<file path="config.mk">
export PLATFORM = asap7
export DESIGN_NAME = area_scheduler_flat
export DESIGN_NICKNAME = d
export VERILOG_FILES = /design/src/rtl/area_sched_if.sv /design/src/rtl/area_scheduler.sv /design/src/flat_wrapper.sv
export SDC_FILE = /design/constraint.sdc
export NUM_CORES = 1
export LEC_CHECK = 0
export BUFFER_PORTS_ARGS = -buffer_cell BUFx2_ASAP7_75t_R
export CORE_ASPECT_RATIO = 1.5
export CORE_MARGIN = 1
export CORE_UTILIZATION = 35
export CORNER = BC
export CTS_BUF_LIST = BUFx8_ASAP7_75t_R
export CTS_CLUSTER_SIZE = 25
export DETAILED_ROUTE_END_ITERATION = 16
export PLACE_DENSITY = 0.58
export SLEW_MARGIN = 25
export SYNTH_ARGS = -nofsm -noshare
export SYNTH_HDL_FRONTEND = slang
export SYNTH_SLANG_ARGS = --single-unit
</file>
<file path="constraint.sdc">
# times in ps, capacitances in fF
create_clock -name clk -period 300 [get_ports clk]
set_clock_uncertainty 20 [all_clocks]
set_input_delay 30 -clock clk [delete_from_list [all_inputs] [get_ports clk]]
set_output_delay 30 -clock clk [all_outputs]
set_load 2 [all_outputs]
</file>
<file path="src/rtl/area_sched_if.sv">
// Job, calculator, result and status signals of the area scheduler.
// The slave modport is the scheduler's view; master is the surrounding system.
interface area_sched_if;
    logic        box_valid;
    logic        box_ready;
    logic [9:0]  box_x0, box_y0, box_x1, box_y1;
    logic [3:0]  box_id;

    logic        calc_start;
    logic [9:0]  calc_x0, calc_y0, calc_x1, calc_y1;
    logic        calc_done;
    logic [19:0] calc_area;

    logic        res_valid;
    logic        res_ready;
    logic [3:0]  res_id;
    logic [19:0] res_area;
    logic        res_timeout;

    logic        busy;
    logic        clear_max;
    logic        max_valid;
    logic [19:0] max_area;
    logic [3:0]  max_id;

    modport slave (
        input  box_valid, box_x0, box_y0, box_x1, box_y1, box_id,
        input  calc_done, calc_area, res_ready, clear_max,
        output box_ready, calc_start, calc_x0, calc_y0, calc_x1, calc_y1,
        output res_valid, res_id, res_area, res_timeout,
        output busy, max_valid, max_area, max_id
    );

    modport master (
        output box_valid, box_x0, box_y0, box_x1, box_y1, box_id,
        output calc_done, calc_area, res_ready, clear_max,
        input  box_ready, calc_start, calc_x0, calc_y0, calc_x1, calc_y1,
        input  res_valid, res_id, res_area, res_timeout,
        input  busy, max_valid, max_area, max_id
    );
endinterface

</file>
<file path="src/rtl/area_scheduler.sv">
// Queues bounding-box jobs, runs each through an external area calculator
// under a watchdog, reports results in order and tracks the largest area.
module area_scheduler #(
    parameter int DEPTH   = 4,
    parameter int TIMEOUT = 4000000
) (
    input logic        clk,
    input logic        reset,
    area_sched_if.slave bus
);
    localparam int          AW      = $clog2(DEPTH);
    localparam logic [AW:0] PTR_INC = (AW+1)'(1);
    localparam logic [23:0] WD_LAST = 24'(TIMEOUT - 1);

    typedef struct packed {
        logic [9:0] x0, y0, x1, y1;
        logic [3:0] id;
    } job_t;

    typedef enum logic [1:0] {IDLE, ISSUE, WAIT, REPORT} state_t;

    state_t      state, next_state;
    job_t        fifo [DEPTH];
    job_t        head, job;
    logic [AW:0] wr_ptr, rd_ptr;
    logic        full, empty, push, pop, degenerate, res_hs, take_max;
    logic        start_c, valid_c;
    logic [23:0] wd;
    logic [19:0] area_q;
    logic        timeout_q;

    assign full       = (wr_ptr[AW] != rd_ptr[AW]) && (wr_ptr[AW-1:0] == rd_ptr[AW-1:0]);
    assign empty      = (wr_ptr == rd_ptr);
    assign push       = bus.box_valid && !full;
    assign pop        = (state == IDLE) && !empty;
    assign head       = fifo[rd_ptr[AW-1:0]];
    assign degenerate = (head.x0 > head.x1) || (head.y0 > head.y1);
    assign res_hs     = (state == REPORT) && bus.res_ready;
    // While clearing, any completed job is the new maximum.
    assign take_max   = res_hs && !timeout_q &&
                        (bus.clear_max || !bus.max_valid || area_q > bus.max_area);

    always_ff @(posedge clk) begin
        if (push) fifo[wr_ptr[AW-1:0]] <= '{bus.box_x0, bus.box_y0, bus.box_x1, bus.box_y1, bus.box_id};
    end

    always_ff @(posedge clk) begin
        if (reset) state <= IDLE;
        else       state <= next_state;
    end

    always_comb begin
        next_state = state;
        start_c    = 1'b0;
        valid_c    = 1'b0;
        case (state)
            IDLE:   if (!empty) next_state = degenerate ? REPORT : ISSUE;
            ISSUE: begin
                start_c    = 1'b1;
                next_state = WAIT;
            end
            WAIT:   if (bus.calc_done || wd == WD_LAST) next_state = REPORT;
            REPORT: begin
                valid_c = 1'b1;
                if (bus.res_ready) next_state = IDLE;
            end
            default: next_state = IDLE;
        endcase
    end

    always_ff @(posedge clk) begin
        if (reset) begin
            wr_ptr        <= '0;
            rd_ptr        <= '0;
            job           <= '0;
            wd            <= '0;
            area_q        <= '0;
            timeout_q     <= 1'b0;
            bus.max_valid <= 1'b0;
            bus.max_area  <= '0;
            bus.max_id    <= '0;
        end else begin
            if (push) wr_ptr <= wr_ptr + PTR_INC;
            if (pop) begin
                rd_ptr    <= rd_ptr + PTR_INC;
                job       <= head;
                area_q    <= '0;
                timeout_q <= 1'b0;
            end
            if (state == ISSUE) wd <= '0;
            if (state == WAIT) begin
                wd <= wd + 24'd1;
                // A done arriving on the last watchdog cycle still counts.
                if (bus.calc_done) begin
                    area_q    <= bus.calc_area;
                    timeout_q <= 1'b0;
                end else if (wd == WD_LAST) begin
                    area_q    <= '0;
                    timeout_q <= 1'b1;
                end
            end
            if (take_max) begin
                bus.max_valid <= 1'b1;
                bus.max_area  <= area_q;
                bus.max_id    <= job.id;
            end else if (bus.clear_max) begin
                bus.max_valid <= 1'b0;
                bus.max_area  <= '0;
                bus.max_id    <= '0;
            end
        end
    end

    assign bus.box_ready   = !full;
    assign bus.calc_start  = start_c;
    assign bus.calc_x0     = job.x0;
    assign bus.calc_y0     = job.y0;
    assign bus.calc_x1     = job.x1;
    assign bus.calc_y1     = job.y1;
    assign bus.res_valid   = valid_c;
    assign bus.res_id      = job.id;
    assign bus.res_area    = area_q;
    assign bus.res_timeout = timeout_q;
    assign bus.busy        = !empty || (state != IDLE);
endmodule
</file>
<file path="src/flat_wrapper.sv">
// flat-port wrapper written by rule: the top's interface ports become plain ports
module area_scheduler_flat 
#(
    parameter int DEPTH   = 4,
    parameter int TIMEOUT = 4000000
)
  (clk, reset, bus_box_valid, bus_box_x0, bus_box_y0, bus_box_x1, bus_box_y1, bus_box_id, bus_calc_done, bus_calc_area, bus_res_ready, bus_clear_max, bus_box_ready, bus_calc_start, bus_calc_x0, bus_calc_y0, bus_calc_x1, bus_calc_y1, bus_res_valid, bus_res_id, bus_res_area, bus_res_timeout, bus_busy, bus_max_valid, bus_max_area, bus_max_id);
  area_sched_if bus_i ();
  input logic clk;
  input logic reset;
  input wire logic [$bits(bus_i.box_valid)-1:0] bus_box_valid;
  input wire logic [$bits(bus_i.box_x0)-1:0] bus_box_x0;
  input wire logic [$bits(bus_i.box_y0)-1:0] bus_box_y0;
  input wire logic [$bits(bus_i.box_x1)-1:0] bus_box_x1;
  input wire logic [$bits(bus_i.box_y1)-1:0] bus_box_y1;
  input wire logic [$bits(bus_i.box_id)-1:0] bus_box_id;
  input wire logic [$bits(bus_i.calc_done)-1:0] bus_calc_done;
  input wire logic [$bits(bus_i.calc_area)-1:0] bus_calc_area;
  input wire logic [$bits(bus_i.res_ready)-1:0] bus_res_ready;
  input wire logic [$bits(bus_i.clear_max)-1:0] bus_clear_max;
  output wire logic [$bits(bus_i.box_ready)-1:0] bus_box_ready;
  output wire logic [$bits(bus_i.calc_start)-1:0] bus_calc_start;
  output wire logic [$bits(bus_i.calc_x0)-1:0] bus_calc_x0;
  output wire logic [$bits(bus_i.calc_y0)-1:0] bus_calc_y0;
  output wire logic [$bits(bus_i.calc_x1)-1:0] bus_calc_x1;
  output wire logic [$bits(bus_i.calc_y1)-1:0] bus_calc_y1;
  output wire logic [$bits(bus_i.res_valid)-1:0] bus_res_valid;
  output wire logic [$bits(bus_i.res_id)-1:0] bus_res_id;
  output wire logic [$bits(bus_i.res_area)-1:0] bus_res_area;
  output wire logic [$bits(bus_i.res_timeout)-1:0] bus_res_timeout;
  output wire logic [$bits(bus_i.busy)-1:0] bus_busy;
  output wire logic [$bits(bus_i.max_valid)-1:0] bus_max_valid;
  output wire logic [$bits(bus_i.max_area)-1:0] bus_max_area;
  output wire logic [$bits(bus_i.max_id)-1:0] bus_max_id;
  assign bus_i.box_valid = bus_box_valid;
  assign bus_i.box_x0 = bus_box_x0;
  assign bus_i.box_y0 = bus_box_y0;
  assign bus_i.box_x1 = bus_box_x1;
  assign bus_i.box_y1 = bus_box_y1;
  assign bus_i.box_id = bus_box_id;
  assign bus_i.calc_done = bus_calc_done;
  assign bus_i.calc_area = bus_calc_area;
  assign bus_i.res_ready = bus_res_ready;
  assign bus_i.clear_max = bus_clear_max;
  assign bus_box_ready = bus_i.box_ready;
  assign bus_calc_start = bus_i.calc_start;
  assign bus_calc_x0 = bus_i.calc_x0;
  assign bus_calc_y0 = bus_i.calc_y0;
  assign bus_calc_x1 = bus_i.calc_x1;
  assign bus_calc_y1 = bus_i.calc_y1;
  assign bus_res_valid = bus_i.res_valid;
  assign bus_res_id = bus_i.res_id;
  assign bus_res_area = bus_i.res_area;
  assign bus_res_timeout = bus_i.res_timeout;
  assign bus_busy = bus_i.busy;
  assign bus_max_valid = bus_i.max_valid;
  assign bus_max_area = bus_i.max_area;
  assign bus_max_id = bus_i.max_id;
  area_scheduler #(.DEPTH(DEPTH), .TIMEOUT(TIMEOUT)) u_core (.clk(clk), .reset(reset), .bus(bus_i));
endmodule
</file>
### Word level (Yosys, flattened, before mapping)

Memories as Yosys holds them, arrays and structs flattened. A register that Yosys moved wholly into a read port is not among the register bits.
Cells that the tools add are included.

| operators by class | value |
|---|---|
| $add $sub $neg | 3 |
| magnitude comparators | 3 |
| eq/ne operators | 10 |
| multiplexer cells | 27 |
| reductions and logical operators | 20 |

Operators with widths:

| cell | number |
|---|---|
| $mux 20 | 6 |
| $mux 24 | 2 |
| $add 24x1->24 const B | 1 |
| $eq 24x22->1 const B | 1 |
| $gt 10x10->1 | 2 |
| $gt 20x20->1 | 1 |
| $mux 2 | 6 |
| $mux 1 | 10 |
| $mux 4 | 2 |
| $pmux 2 s4 | 1 |
| $add 3x1->3 const B | 2 |
| $logic_and 1x1->1 | 6 |
| $reduce_bool 2->1 | 3 |
| $logic_or 1x1->1 | 5 |
| $eq 2x2->1 const B | 2 |
| $logic_not 1->1 | 4 |
| $ne 2x2->1 const B | 2 |
| $eq 3x3->1 | 1 |
| $reduce_and 3->1 | 1 |
| $eq 2x1->1 const B | 1 |
| $eq 2x2->1 | 1 |
| $logic_not 2->1 | 1 |
| $ne 2x1->1 const B | 1 |
| $ne 1x1->1 | 1 |

| storage, ports and cells | value |
|---|---|
| register bits | 122 |
| RAM bits | 176 |
| input port bits | 70 |
| word-level logic and storage cells | 78 |
| memories kept | 1 |

Memories:

| name | depth | width | rd ports | clocked after Yosys merged registers in | write ports | RTL line | source |
|---|---|---|---|---|---|---|---|
| u_core.fifo | 4 | 44 | 1 | 1 | 1 | area_scheduler.sv:23 | `job_t fifo [DEPTH];` |

### Logic depth before layout (Yosys ltp)

Gate-level depths: netlist (run 1).

| depth | value |
|---|---|
| word-level depth | 7 |
| gate-level depth with buffers | 11 |

### Worst setup path after synthesis (run 1)

No wires, ideal clock.

| path | value |
|---|---|
| kind | register -> register |
| start point | register u_core.wd[0] |
| end point | register u_core.wd[21] |
| library setup time | 15.1 ps |
| data arrival time | 302.3 ps |
| setup slack | -37.3 ps |
| stages on the path, launching flop included | 9 |
| path buffers | 0 |
| clock period less this slack | 337.3 ps |
| cells stage by stage | DFFHQNx1 -> OR5x1 -> OR5x1 -> OR4x2 -> OR4x2 -> OR5x1 -> OR4x1 -> AOI21x1 -> OA21x2 |

| on the way | value |
|---|---|
| cells in the longest elaborated chain, start to end | 2 |

Ends and longest elaborated chain:

| what | RTL line | source |
|---|---|---|
| start: declaration | area_scheduler.sv:28 | `logic [23:0] wd;` |
| start signal: assignment | area_scheduler.sv:92 | `wd <= wd + 24'd1;` |
| $add 24x1->24 | area_scheduler.sv:92 |  |
| $mux 24 | area_scheduler.sv:91 | `if (state == WAIT) begin` |

Every way passes these cells.
A chain may end at the register's enable or synchronous reset.

### Worst setup path in the final report (run 1)

Same ends and word-level chain as after synthesis.

==> flow_summary.yaml, run 1 <==
run_status:
  outcome: "complete, but fails checks"
  violations: "negative setup slack"
global_route:
  grt_first_pass_wirelength_um: 7550
  grt_max_degree: 45
  grt_pass1_vias: 14700
  track_usage_pct: 8.32
  overflow: 0
routing:
  wl_m2_um: 1870
  dr.pass1.iters: 4
  wl_um: 4850
  ant_nets: 0
  first_iter_violations: 284
  dr_wl_m3_um: 2510
  drc: 0
  wl_per_cell_um: 2.06
  dr_wl_m4_um: 345
  via_count: 15500
  viasPerCell: 6.60
yosys:
  synth-xor-area-share_pct: 2.16
  synthCells: 1645
  syn-num-nets: 1715
  netlist_area_um2: 208
  synth-compound-area-share_pct: 24.4
  synth_comb_area_leader: "compound AO/OA/AOI/OAI gates"
  synth-seq-cells: 300
  synth_adder_area_share_pct: 0.252
  synth-seq-area-share_pct: 42.0
  yosys_warnings: 1
  async_flop_share_pct: 0
  ys.flop_type: "DFFHQNx1"
  syn_avg_cell_area_um2: 0.127
  synthDistinctLibCells: 39
  synthSimpleGateAreaFrac_pct: 23.3
clock_tree:
  tritoncts: "built"
  clockBufferDepth: 3
  cts_root_buf: "BUFx8"
  htreeDepth: 2
  clkLatencyLatePin_ps: 64
  cts_made_buffers: 36
  clk_pin_slew_ps: 12
  numClockSinks: 300
pwr:
  pwr_density_cell_nw_per_um2: 27700
  irDropWorstVdd_v: 0.00653
  p_leak_nw: 164
  power_mw: 7.11
critical_path:
  crit_path_start_kind: "flip-flop"
  critical-path-top-delay-family: "simple AND/OR/NAND/NOR gates"
  cpMostUsedCell: "OR5x1"
  critical_path_required_ps: 335
  worstPathArrival_ps: 338
  crit_buf_inv: 0
  crit_path_max_incr_delay_ps: 42
  critPathKind: "reg2reg"
  endpoint_kind: "flip-flop"
  worstPathCellList: "OR5x1, OR5x1, OR4x2, OR4x2, OR5x1, OR4x1, AOI21x1, OA21x2"
  critPathSlowestCell: "DFFHQNx2"
  crit_path_max_fanout: 5
sta:
  min_period_ps: 303
  fin_setup_tns_ps: -5.19
  rsz0062_at_grt: "yes"
  drv_slew: 0
  worstMarginPinSlew_ps: 145
  setup-violations-final: 2
  hold_viol: 0
  hold-worst-slack_ps: 6.63
  relSlewSlack_pct: 54.6
  fin_ws_ps: -2.79
  max_freq_mhz: 3300
  period_share_pct: 101
placement:
  dpl.hpwl_um: 3410
  gp_congestion: 0.554
  port_buffers: 163
  place_ws_ps: -18.2
final_layout:
  postLayoutCoreUtil_pct: 43.5
  final_cell_mix: "BUFx2, DFFHQNx1, AO21x1, NOR2x1, INVx1"
  area_growth_pct: 23.4
  drive_above_1_share_pct: 41.2
  diodes: 0
  fill_cells: 3016
  final_common_cell: "BUFx2"
  nNetsFinal: 2176
floorplanning:
  die_w_um: 21.9
  rows: 110
  dieHeight_um: 31.9
  core_area_um2: 590
  io_pins: 164
  die_area_um2: 698
  start_util_pct: 35.3
run:
  maxCapViolations: 0
worst_hold_path:
  min_path_type: "in2reg"
[metal layers]
metal | global-route usage [%] | share of wire (%)
M4 | 2.03 | 7.1
M6 | 0 | 0
M2 | 18.1 | 39
M3 | 18.4 | 52
M5 | 1.62 | 2.5
M7 | 0 | 0
[worst paths after layout]
check	start	depth (start not counted)	slack (ps)	to
setup / recovery	u_core.wd[0]$_SDFFE_PP0P_	8	-3	u_core.wd[21]$_SDFFE_PP0P_
hold reg to reg	u_core.bus.max_id[2]$_SDFFE_PP0P_	2	26	u_core.bus.max_id[2]$_SDFFE_PP0P_
hold / removal	bus_calc_done	4	7	u_core.bus.res_timeout$_SDFF_PP0_
setup reg to reg	u_core.wd[0]$_SDFFE_PP0P_	8	-3	u_core.wd[21]$_SDFFE_PP0P_
[cell type report]
type	instances	area, um^2	share of cell area, %
Multi-Input combinational cell	1050	104	40.7
Sequential cell	300	87.5	34.1
Timing Repair Buffer	533	41.7	16.2
Inverter	185	8.16	3.18
Clock buffer	45	7.87	3.07
Tap cell	220	6.42	2.50
Clock inverter	16	0.787	0.307
[registers in the layout, summed over array words and instances, names as in the netlist, 2 cells and up, named ones only]
signal               flops
u_core.bus.calc_x1      10
u_core.bus.max_id        4
u_core.wr_ptr            3
u_core.rd_ptr            3
u_core.bus.res_id        4
u_core.fifo            176
u_core.state             2
u_core.bus.calc_x0      10
u_core.wd               24
u_core.bus.max_area     20
u_core.bus.calc_y1      10
u_core.bus.res_area     20
u_core.bus.calc_y0      10
[power by group]
part	total, mW	internal, mW	switching [mW]	leakage [nW]
clock network	1.24	0.689	0.552	7.21
logic	3.13	1.65	1.48	110
registers	2.74	2.42	0.327	47.3
total	7.11	4.75	2.36	164
[logic make-up after synthesis]
logic type,count (synthesis)
and+or+nand+nor,540
AOI/OAI and AO/OA,478
DFF,300
buffers and inverters,295
xor gates and xnor gates,28
adders and majority gates,4
[per-stage QoR]
step / instances / cell area [um^2]
6_report: 2349 / 257
3_3_place_gp: 1988 / 226
5_1_grt: 2349 / 257
4_1_cts: 2339 / 256
3_5_place_dp: 1988 / 226
2_1_floorplan: 1645 / 208
[synthesized netlist by cell type, drive strengths merged (8+ instances only)]
library cell | number | share of area [%]
NAND2 | 126 | 5.3
OA211 | 119 | 6.7
INV | 185 | 3.9
BUF | 110 | 4.0
AND2 | 45 | 1.9
OR4 | 9 | 0.46
AND4 | 8 | 0.39
AO22 | 14 | 0.88
XNOR2 | 24 | 1.8
AO21 | 211 | 8.9
OAI21 | 32 | 1.8
AND3 | 14 | 0.59
OA21 | 13 | 0.64
NOR2 | 202 | 8.5
AO32 | 22 | 1.2
OR3 | 64 | 2.9
OR2 | 59 | 2.5
AOI21 | 47 | 2.6
DFFHQN | 300 | 42
[worst reg2reg max path: cells and delay by family, from the launching register on]
family / cells / stage delay (ps)
AND/OR/NAND/NOR: 6 / 208
AO/OA/AOI/OAI: 2 / 25
flip-flops: 1 / 42
[what timing repair did]
item                                   CTS  global route
gates cloned                             0             1
setup buffers                            1             8
setup endpoints to repair                6            17
pin swaps                                1             5
endpoints found under the hold margin  235             2
hold buffers                           289             1
resized for setup                        0             7
(Power assumes the default switching activity.)
==> inputs of run 2 (changes only) <==
--- a/config.mk
+++ b/config.mk
@@ -6,6 +6,7 @@
 export NUM_CORES = 1
 export LEC_CHECK = 0
 export BUFFER_PORTS_ARGS = -buffer_cell BUFx2_ASAP7_75t_R
+export CAP_MARGIN = 10
 export CORE_ASPECT_RATIO = 1.5
 export CORE_MARGIN = 1
 export CORE_UTILIZATION = 35
@@ -14,6 +15,7 @@
 export CTS_CLUSTER_SIZE = 25
 export DETAILED_ROUTE_END_ITERATION = 16
 export PLACE_DENSITY = 0.58
+export SKIP_CTS_REPAIR_TIMING = 1
 export SLEW_MARGIN = 25
 export SYNTH_ARGS = -nofsm -noshare
 export SYNTH_HDL_FRONTEND = slang
==> flow_summary.yaml, run 2 (synthesis results as in run 1) <==
final_layout:
  final_common_cell: "BUFx2"
  drive_above_1_share_pct: 40.9
  final_cell_mix: "BUFx2, DFFHQNx1, AO21x1, NOR2x1, INVx1"
  area_growth_pct: 22.9
  largest_reg_flops: 176
  nNetsFinal: 2163
  diodes: 0
routing:
  wl_um: 4820
  wl_per_cell_um: 2.06
  ant_nets: 0
  viasPerCell: 6.59
  first_iter_violations: 246
  via_count: 15400
  drc: 0
  dr.pass1.iters: 4
floorplanning:
  rows: 110
  die_w_um: 21.9
  io_pins: 164
  core_area_um2: 590
  start_util_pct: 35.3
  die_area_um2: 698
  dieHeight_um: 31.9
placement:
  gp_congestion: 0.554
  dpl.hpwl_um: 3410
  port_buffers: 163
sta:
  hold-worst-slack_ps: 1.22
  rsz0062_at_grt: "yes"
  hold_viol: 0
  fin_ws_ps: -8.44
  max_freq_mhz: 3240
  min_period_ps: 308
  setup-violations-final: 5
  period_share_pct: 103
  drv_slew: 0
  relSlewSlack_pct: 50.9
  fin_setup_tns_ps: -25.6
  worstMarginPinSlew_ps: 157
critical_path:
  r2r_setup_slack_ps: -8
  crit_path_start_kind: "flip-flop"
  cpMostUsedCell: "OR4x2"
  worstPathArrival_ps: 338
  endpoint_kind: "flip-flop"
  worstPathCellList: "OR5x1, OR5x1, OR4x2, OR4x2, OR4x2, BUFx6f, OR3x1, AOI21x1"
  critical_path_required_ps: 330
  critPathKind: "reg2reg"
  critPathSlowestCell: "OR5x1"
  crit_path_max_fanout: 5
  crit_path_max_incr_delay_ps: 42
pwr:
  power_frac_clock_pct: 17.5
  switching_share_pct: 33.2
  irDropWorstVdd_v: 0.00651
  pwr_density_cell_nw_per_um2: 27700
  pwr-share-comb_pct: 43.9
  p_leak_nw: 163
  switchingPower_mw: 2.36
  seq_power_share_pct: 38.6
  intPower_mw: 4.74
global_route:
  grt_first_pass_wirelength_um: 7180
  grt_pass1_vias: 13200
  overflow: 0
  track_usage_pct: 8.05
  grt_max_degree: 45
run:
  maxCapViolations: 0
run_status:
  violations: "negative setup slack"
  outcome: "complete, but fails checks"
clock_tree:
  tritoncts: "built"
  clkLatencyLatePin_ps: 64
  cts_root_buf: "BUFx8"
  cts_made_buffers: 36
  htreeDepth: 2
  clk_pin_slew_ps: 12
  clockBufferDepth: 3
  numClockSinks: 300
worst_hold_path:
  min_path_type: "in2reg"
run 2: changes by cell type in the layout (fill, tap and decap cells not counted):
cell	change
BUFx4f	+1
BUFx2	-6
BUFx3	-8
BUFx12f	-1
INVx3	+1
INVx2	-1
BUFx10	+1
run 2: critical path, delay by kind of cell, from the launching register on:
family | cells | cell delay (ps)
DFF | 1 | 42
and+or+nand+nor | 6 | 207
buffers and inverters | 1 | 17
AOI/OAI and AO/OA | 1 | 8
run 2: layer usage:
metal  vias up  wire length (um)  track usage [%]
M5           2               117             1.73
M7           -                 0                0
M6           0                 3                0
M2        8284              1860             17.5
M4         118               346             2.53
M3         613              2490             17.2
M1        6379                 -                -
run 2: path summary, 6_finish.rpt:
path,cells after the start,start,endpoint
max,8,u_core.wd[0]$_SDFFE_PP0P_,u_core.wd[22]$_SDFFE_PP0P_
min,5,bus_box_x0[0],u_core.fifo[0][34]$_DFFE_PP_
max reg2reg,8,u_core.wd[0]$_SDFFE_PP0P_,u_core.wd[22]$_SDFFE_PP0P_
min reg2reg,2,u_core.bus.max_id[2]$_SDFFE_PP0P_,u_core.bus.max_id[2]$_SDFFE_PP0P_
run 2: power groups by stage:
stage | logic [mW] | clock network [mW] | registers [mW]
after floorplan | 2.37 | 0 | 2.77
after detailed placement | 2.94 | 0 | 2.79
after global routing | 3.27 | 1.31 | 2.77
after global placement | 2.92 | 0 | 2.79
final | 3.12 | 1.24 | 2.74
after CTS | 2.95 | 1.26 | 2.75
run 2: per-stage QoR:
stage | utilization, % | instances | total power [mW] | cell area [um^2] | setup slack, ps
after floorplan | - | 1645 | 5.14 | 208 | -29.5
after global placement | 38.3 | 1988 | 5.71 | 226 | -16.0
after detailed placement | 38.3 | 1988 | 5.73 | 226 | -18.2
after CTS | 39.7 | 2049 | 6.95 | 235 | -14.2
after global routing | 43.3 | 2336 | 7.35 | 256 | -16.7
final | 43.3 | 2336 | 7.10 | 256 | -8.44
run 2: final cells by class:
class / count / area [um^2]
clock inverter: 16 / 0.787
multi-input combinational: 1050 / 104
sequential: 300 / 87.5
timing repair buffer: 520 / 40.6
tap: 220 / 6.42
fill: 3001 / 334
clock buffer: 45 / 7.87
inverter: 185 / 8.18
==> inputs of run 3 (changes only) <==
--- a/config.mk
+++ b/config.mk
@@ -7,6 +7,8 @@
 export LEC_CHECK = 0
 export BUFFER_PORTS_ARGS = -buffer_cell BUFx2_ASAP7_75t_R
 export CAP_MARGIN = 10
+export CELL_PAD_IN_SITES_DETAIL_PLACEMENT = 1
+export CELL_PAD_IN_SITES_GLOBAL_PLACEMENT = 1
 export CORE_ASPECT_RATIO = 1.5
 export CORE_MARGIN = 1
 export CORE_UTILIZATION = 35
@@ -14,7 +16,7 @@
 export CTS_BUF_LIST = BUFx8_ASAP7_75t_R
 export CTS_CLUSTER_SIZE = 25
 export DETAILED_ROUTE_END_ITERATION = 16
-export PLACE_DENSITY = 0.58
+export PLACE_DENSITY = 0.69
 export SKIP_CTS_REPAIR_TIMING = 1
 export SLEW_MARGIN = 25
 export SYNTH_ARGS = -nofsm -noshare
==> flow_summary.yaml, run 3 (synthesis results as in run 1) <==
clock_tree:
  clockBufferDepth: 3
  cts_root_buf: "BUFx8"
  numClockSinks: 300
  cts_made_buffers: 36
  htreeDepth: 2
  tritoncts: "built"
  clk_pin_slew_ps: 12
  clkLatencyLatePin_ps: 64
placement:
  gp_congestion: 0.535
  port_buffers: 163
  dpl.hpwl_um: 3620
  dp_cells: 1986
  place_ws_ps: -19.1
  placed_area_um2: 226
routing:
  viasPerCell: 6.67
  ant_nets: 0
  dr_wl_m4_um: 319
  wl_m2_um: 1940
  dr.pass1.iters: 4
  first_iter_violations: 270
  dr_wl_m3_um: 2740
  via_count: 15600
  drc: 0
  wl_um: 5140
  wl_per_cell_um: 2.20
pwr:
  pwr_density_cell_nw_per_um2: 27700
  irDropWorstVdd_v: 0.00589
  p_leak_nw: 163
final_layout:
  area_growth_pct: 23.0
  drive_above_1_share_pct: 41.0
  largest_reg_flops: 176
  finish.instance_area_um2: 256
  final_common_cell: "BUFx2"
  final_cells: 2337
  diodes: 0
  nNetsFinal: 2164
  final_cell_mix: "BUFx2, DFFHQNx1, AO21x1, NOR2x1, INVx1"
critical_path:
  worstPathArrival_ps: 349
  critPathKind: "reg2reg"
  crit_path_max_fanout: 38
  worstPathCellList: "BUFx3, BUFx10, OA211x2, AO21x1, BUFx3, AO22x1, AND4x1, OA21x2, OR5x1, OA31x2"
  rr_worst_depth: 10
  r2r_setup_slack_ps: -11
  r2r-end: "u_core.state[1]$_SDFFE_PP0P_"
  endpoint_kind: "flip-flop"
  critPathSlowestCell: "DFFHQNx3"
  critical_path_required_ps: 338
  crit_path_max_incr_delay_ps: 52
  crit_path_start_kind: "flip-flop"
  cpMostUsedCell: "BUFx3"
floorplanning:
  die_area_um2: 698
  start_util_pct: 35.3
  core_area_um2: 590
  io_pins: 164
  rows: 110
  die_w_um: 21.9
  dieHeight_um: 31.9
sta:
  worstMarginPinSlew_ps: 179
  relSlewSlack_pct: 44.0
  max_freq_mhz: 3220
  drv_slew: 0
  fin_ws_ps: -10.8
  rsz0062_at_grt: "yes"
  hold-worst-slack_ps: 3.94
  hold_viol: 0
  min_period_ps: 311
  setup-violations-final: 5
  period_share_pct: 104
worst_hold_path:
  hold_end: "u_core.fifo[1][6]$_DFFE_PP_"
  min_path_type: "in2reg"
  holdCritStartpoint: "bus_box_y1[2]"
  hold_depth: 5
global_route:
  overflow: 0
  grt_max_degree: 66
  grt_pass1_vias: 14100
  track_usage_pct: 8.48
  grt_first_pass_wirelength_um: 7560
run:
  maxCapViolations: 0
run_status:
  outcome: "complete, but fails checks"
  violations: "negative setup slack"
## run 3: cell types whose count changed in the layout (fill, tap and decap cells not counted), moves of 2 or more
cell / delta
INVx2: +2
BUFx2: +3
INVx3: +2
INVx4: -2
BUFx8: -2
BUFx6f: -2
NAND2x1: -2
NAND2x2: +2
## run 3: layout make-up
cell class / instances / area (um^2)
fill: 3847 / 334
timing repair buffer: 521 / 40.8
sequential: 300 / 87.5
tap: 220 / 6.42
multi-input combinational: 1050 / 105
clock inverter: 18 / 0.875
clock buffer: 43 / 7.52
inverter: 185 / 8.18
## run 3: worst max-delay path by stage
stage / startpoint / endpoint / slack, ps
6_report: flip-flop / u_core.state[1]$_SDFFE_PP0P_ / -11
5_1_grt: u_core.wd[3]$_SDFFE_PP0P_ / u_core.wd[21]$_SDFFE_PP0P_ / -15
4_1_cts: u_core.wd[3]$_SDFFE_PP0P_ / u_core.wd[21]$_SDFFE_PP0P_ / -15
3_5_place_dp: u_core.wd[3]$_SDFFE_PP0P_ / u_core.wd[21]$_SDFFE_PP0P_ / -19
3_3_place_gp: u_core.wd[3]$_SDFFE_PP0P_ / u_core.wd[21]$_SDFFE_PP0P_ / -17
2_1_floorplan: u_core.wd[0]$_SDFFE_PP0P_ / u_core.wd[21]$_SDFFE_PP0P_ / -30
## run 3: layer usage
| layer | vias to the layer above | GRT usage [%] | share of wire, % |
|---|---|---|---|
| M4 | 117 | 2.13 | 6.2 |
| M3 | 516 | 19.0 | 53 |
| M1 | 6381 | - | - |
| M5 | 0 | 1.91 | 2.7 |
| M7 | - | 0 | 0 |
| M2 | 8569 | 17.9 | 38 |
| M6 | 0 | 0 | 0 |
## run 3: report_power, final
group          leakage (nW)  total [mW]  internal [mW]  switching, mW
registers              47.3        2.75           2.42          0.338
logic                   109        3.12           1.63           1.50
clock network          6.94        1.21          0.660          0.551
total                   163        7.09           4.70           2.38
## run 3: critical path, delay by kind of cell, from the launching register on
family | cells | cell delay, ps
simple gates | 2 | 46
compound gates | 5 | 108
buf+inv | 3 | 62
flops | 1 | 52
## run 3: through the flow
step | utilization (%) | TNS, ps | total power [mW]
after global routing | 43.4 | -58.6 | 7.34
final | 43.4 | -37.1 | 7.09
after floorplan | - | -125 | 5.14
after CTS | 39.7 | -55.4 | 6.94
after global placement | 38.3 | -44.0 | 5.71
after detailed placement | 38.3 | -59.7 | 5.74
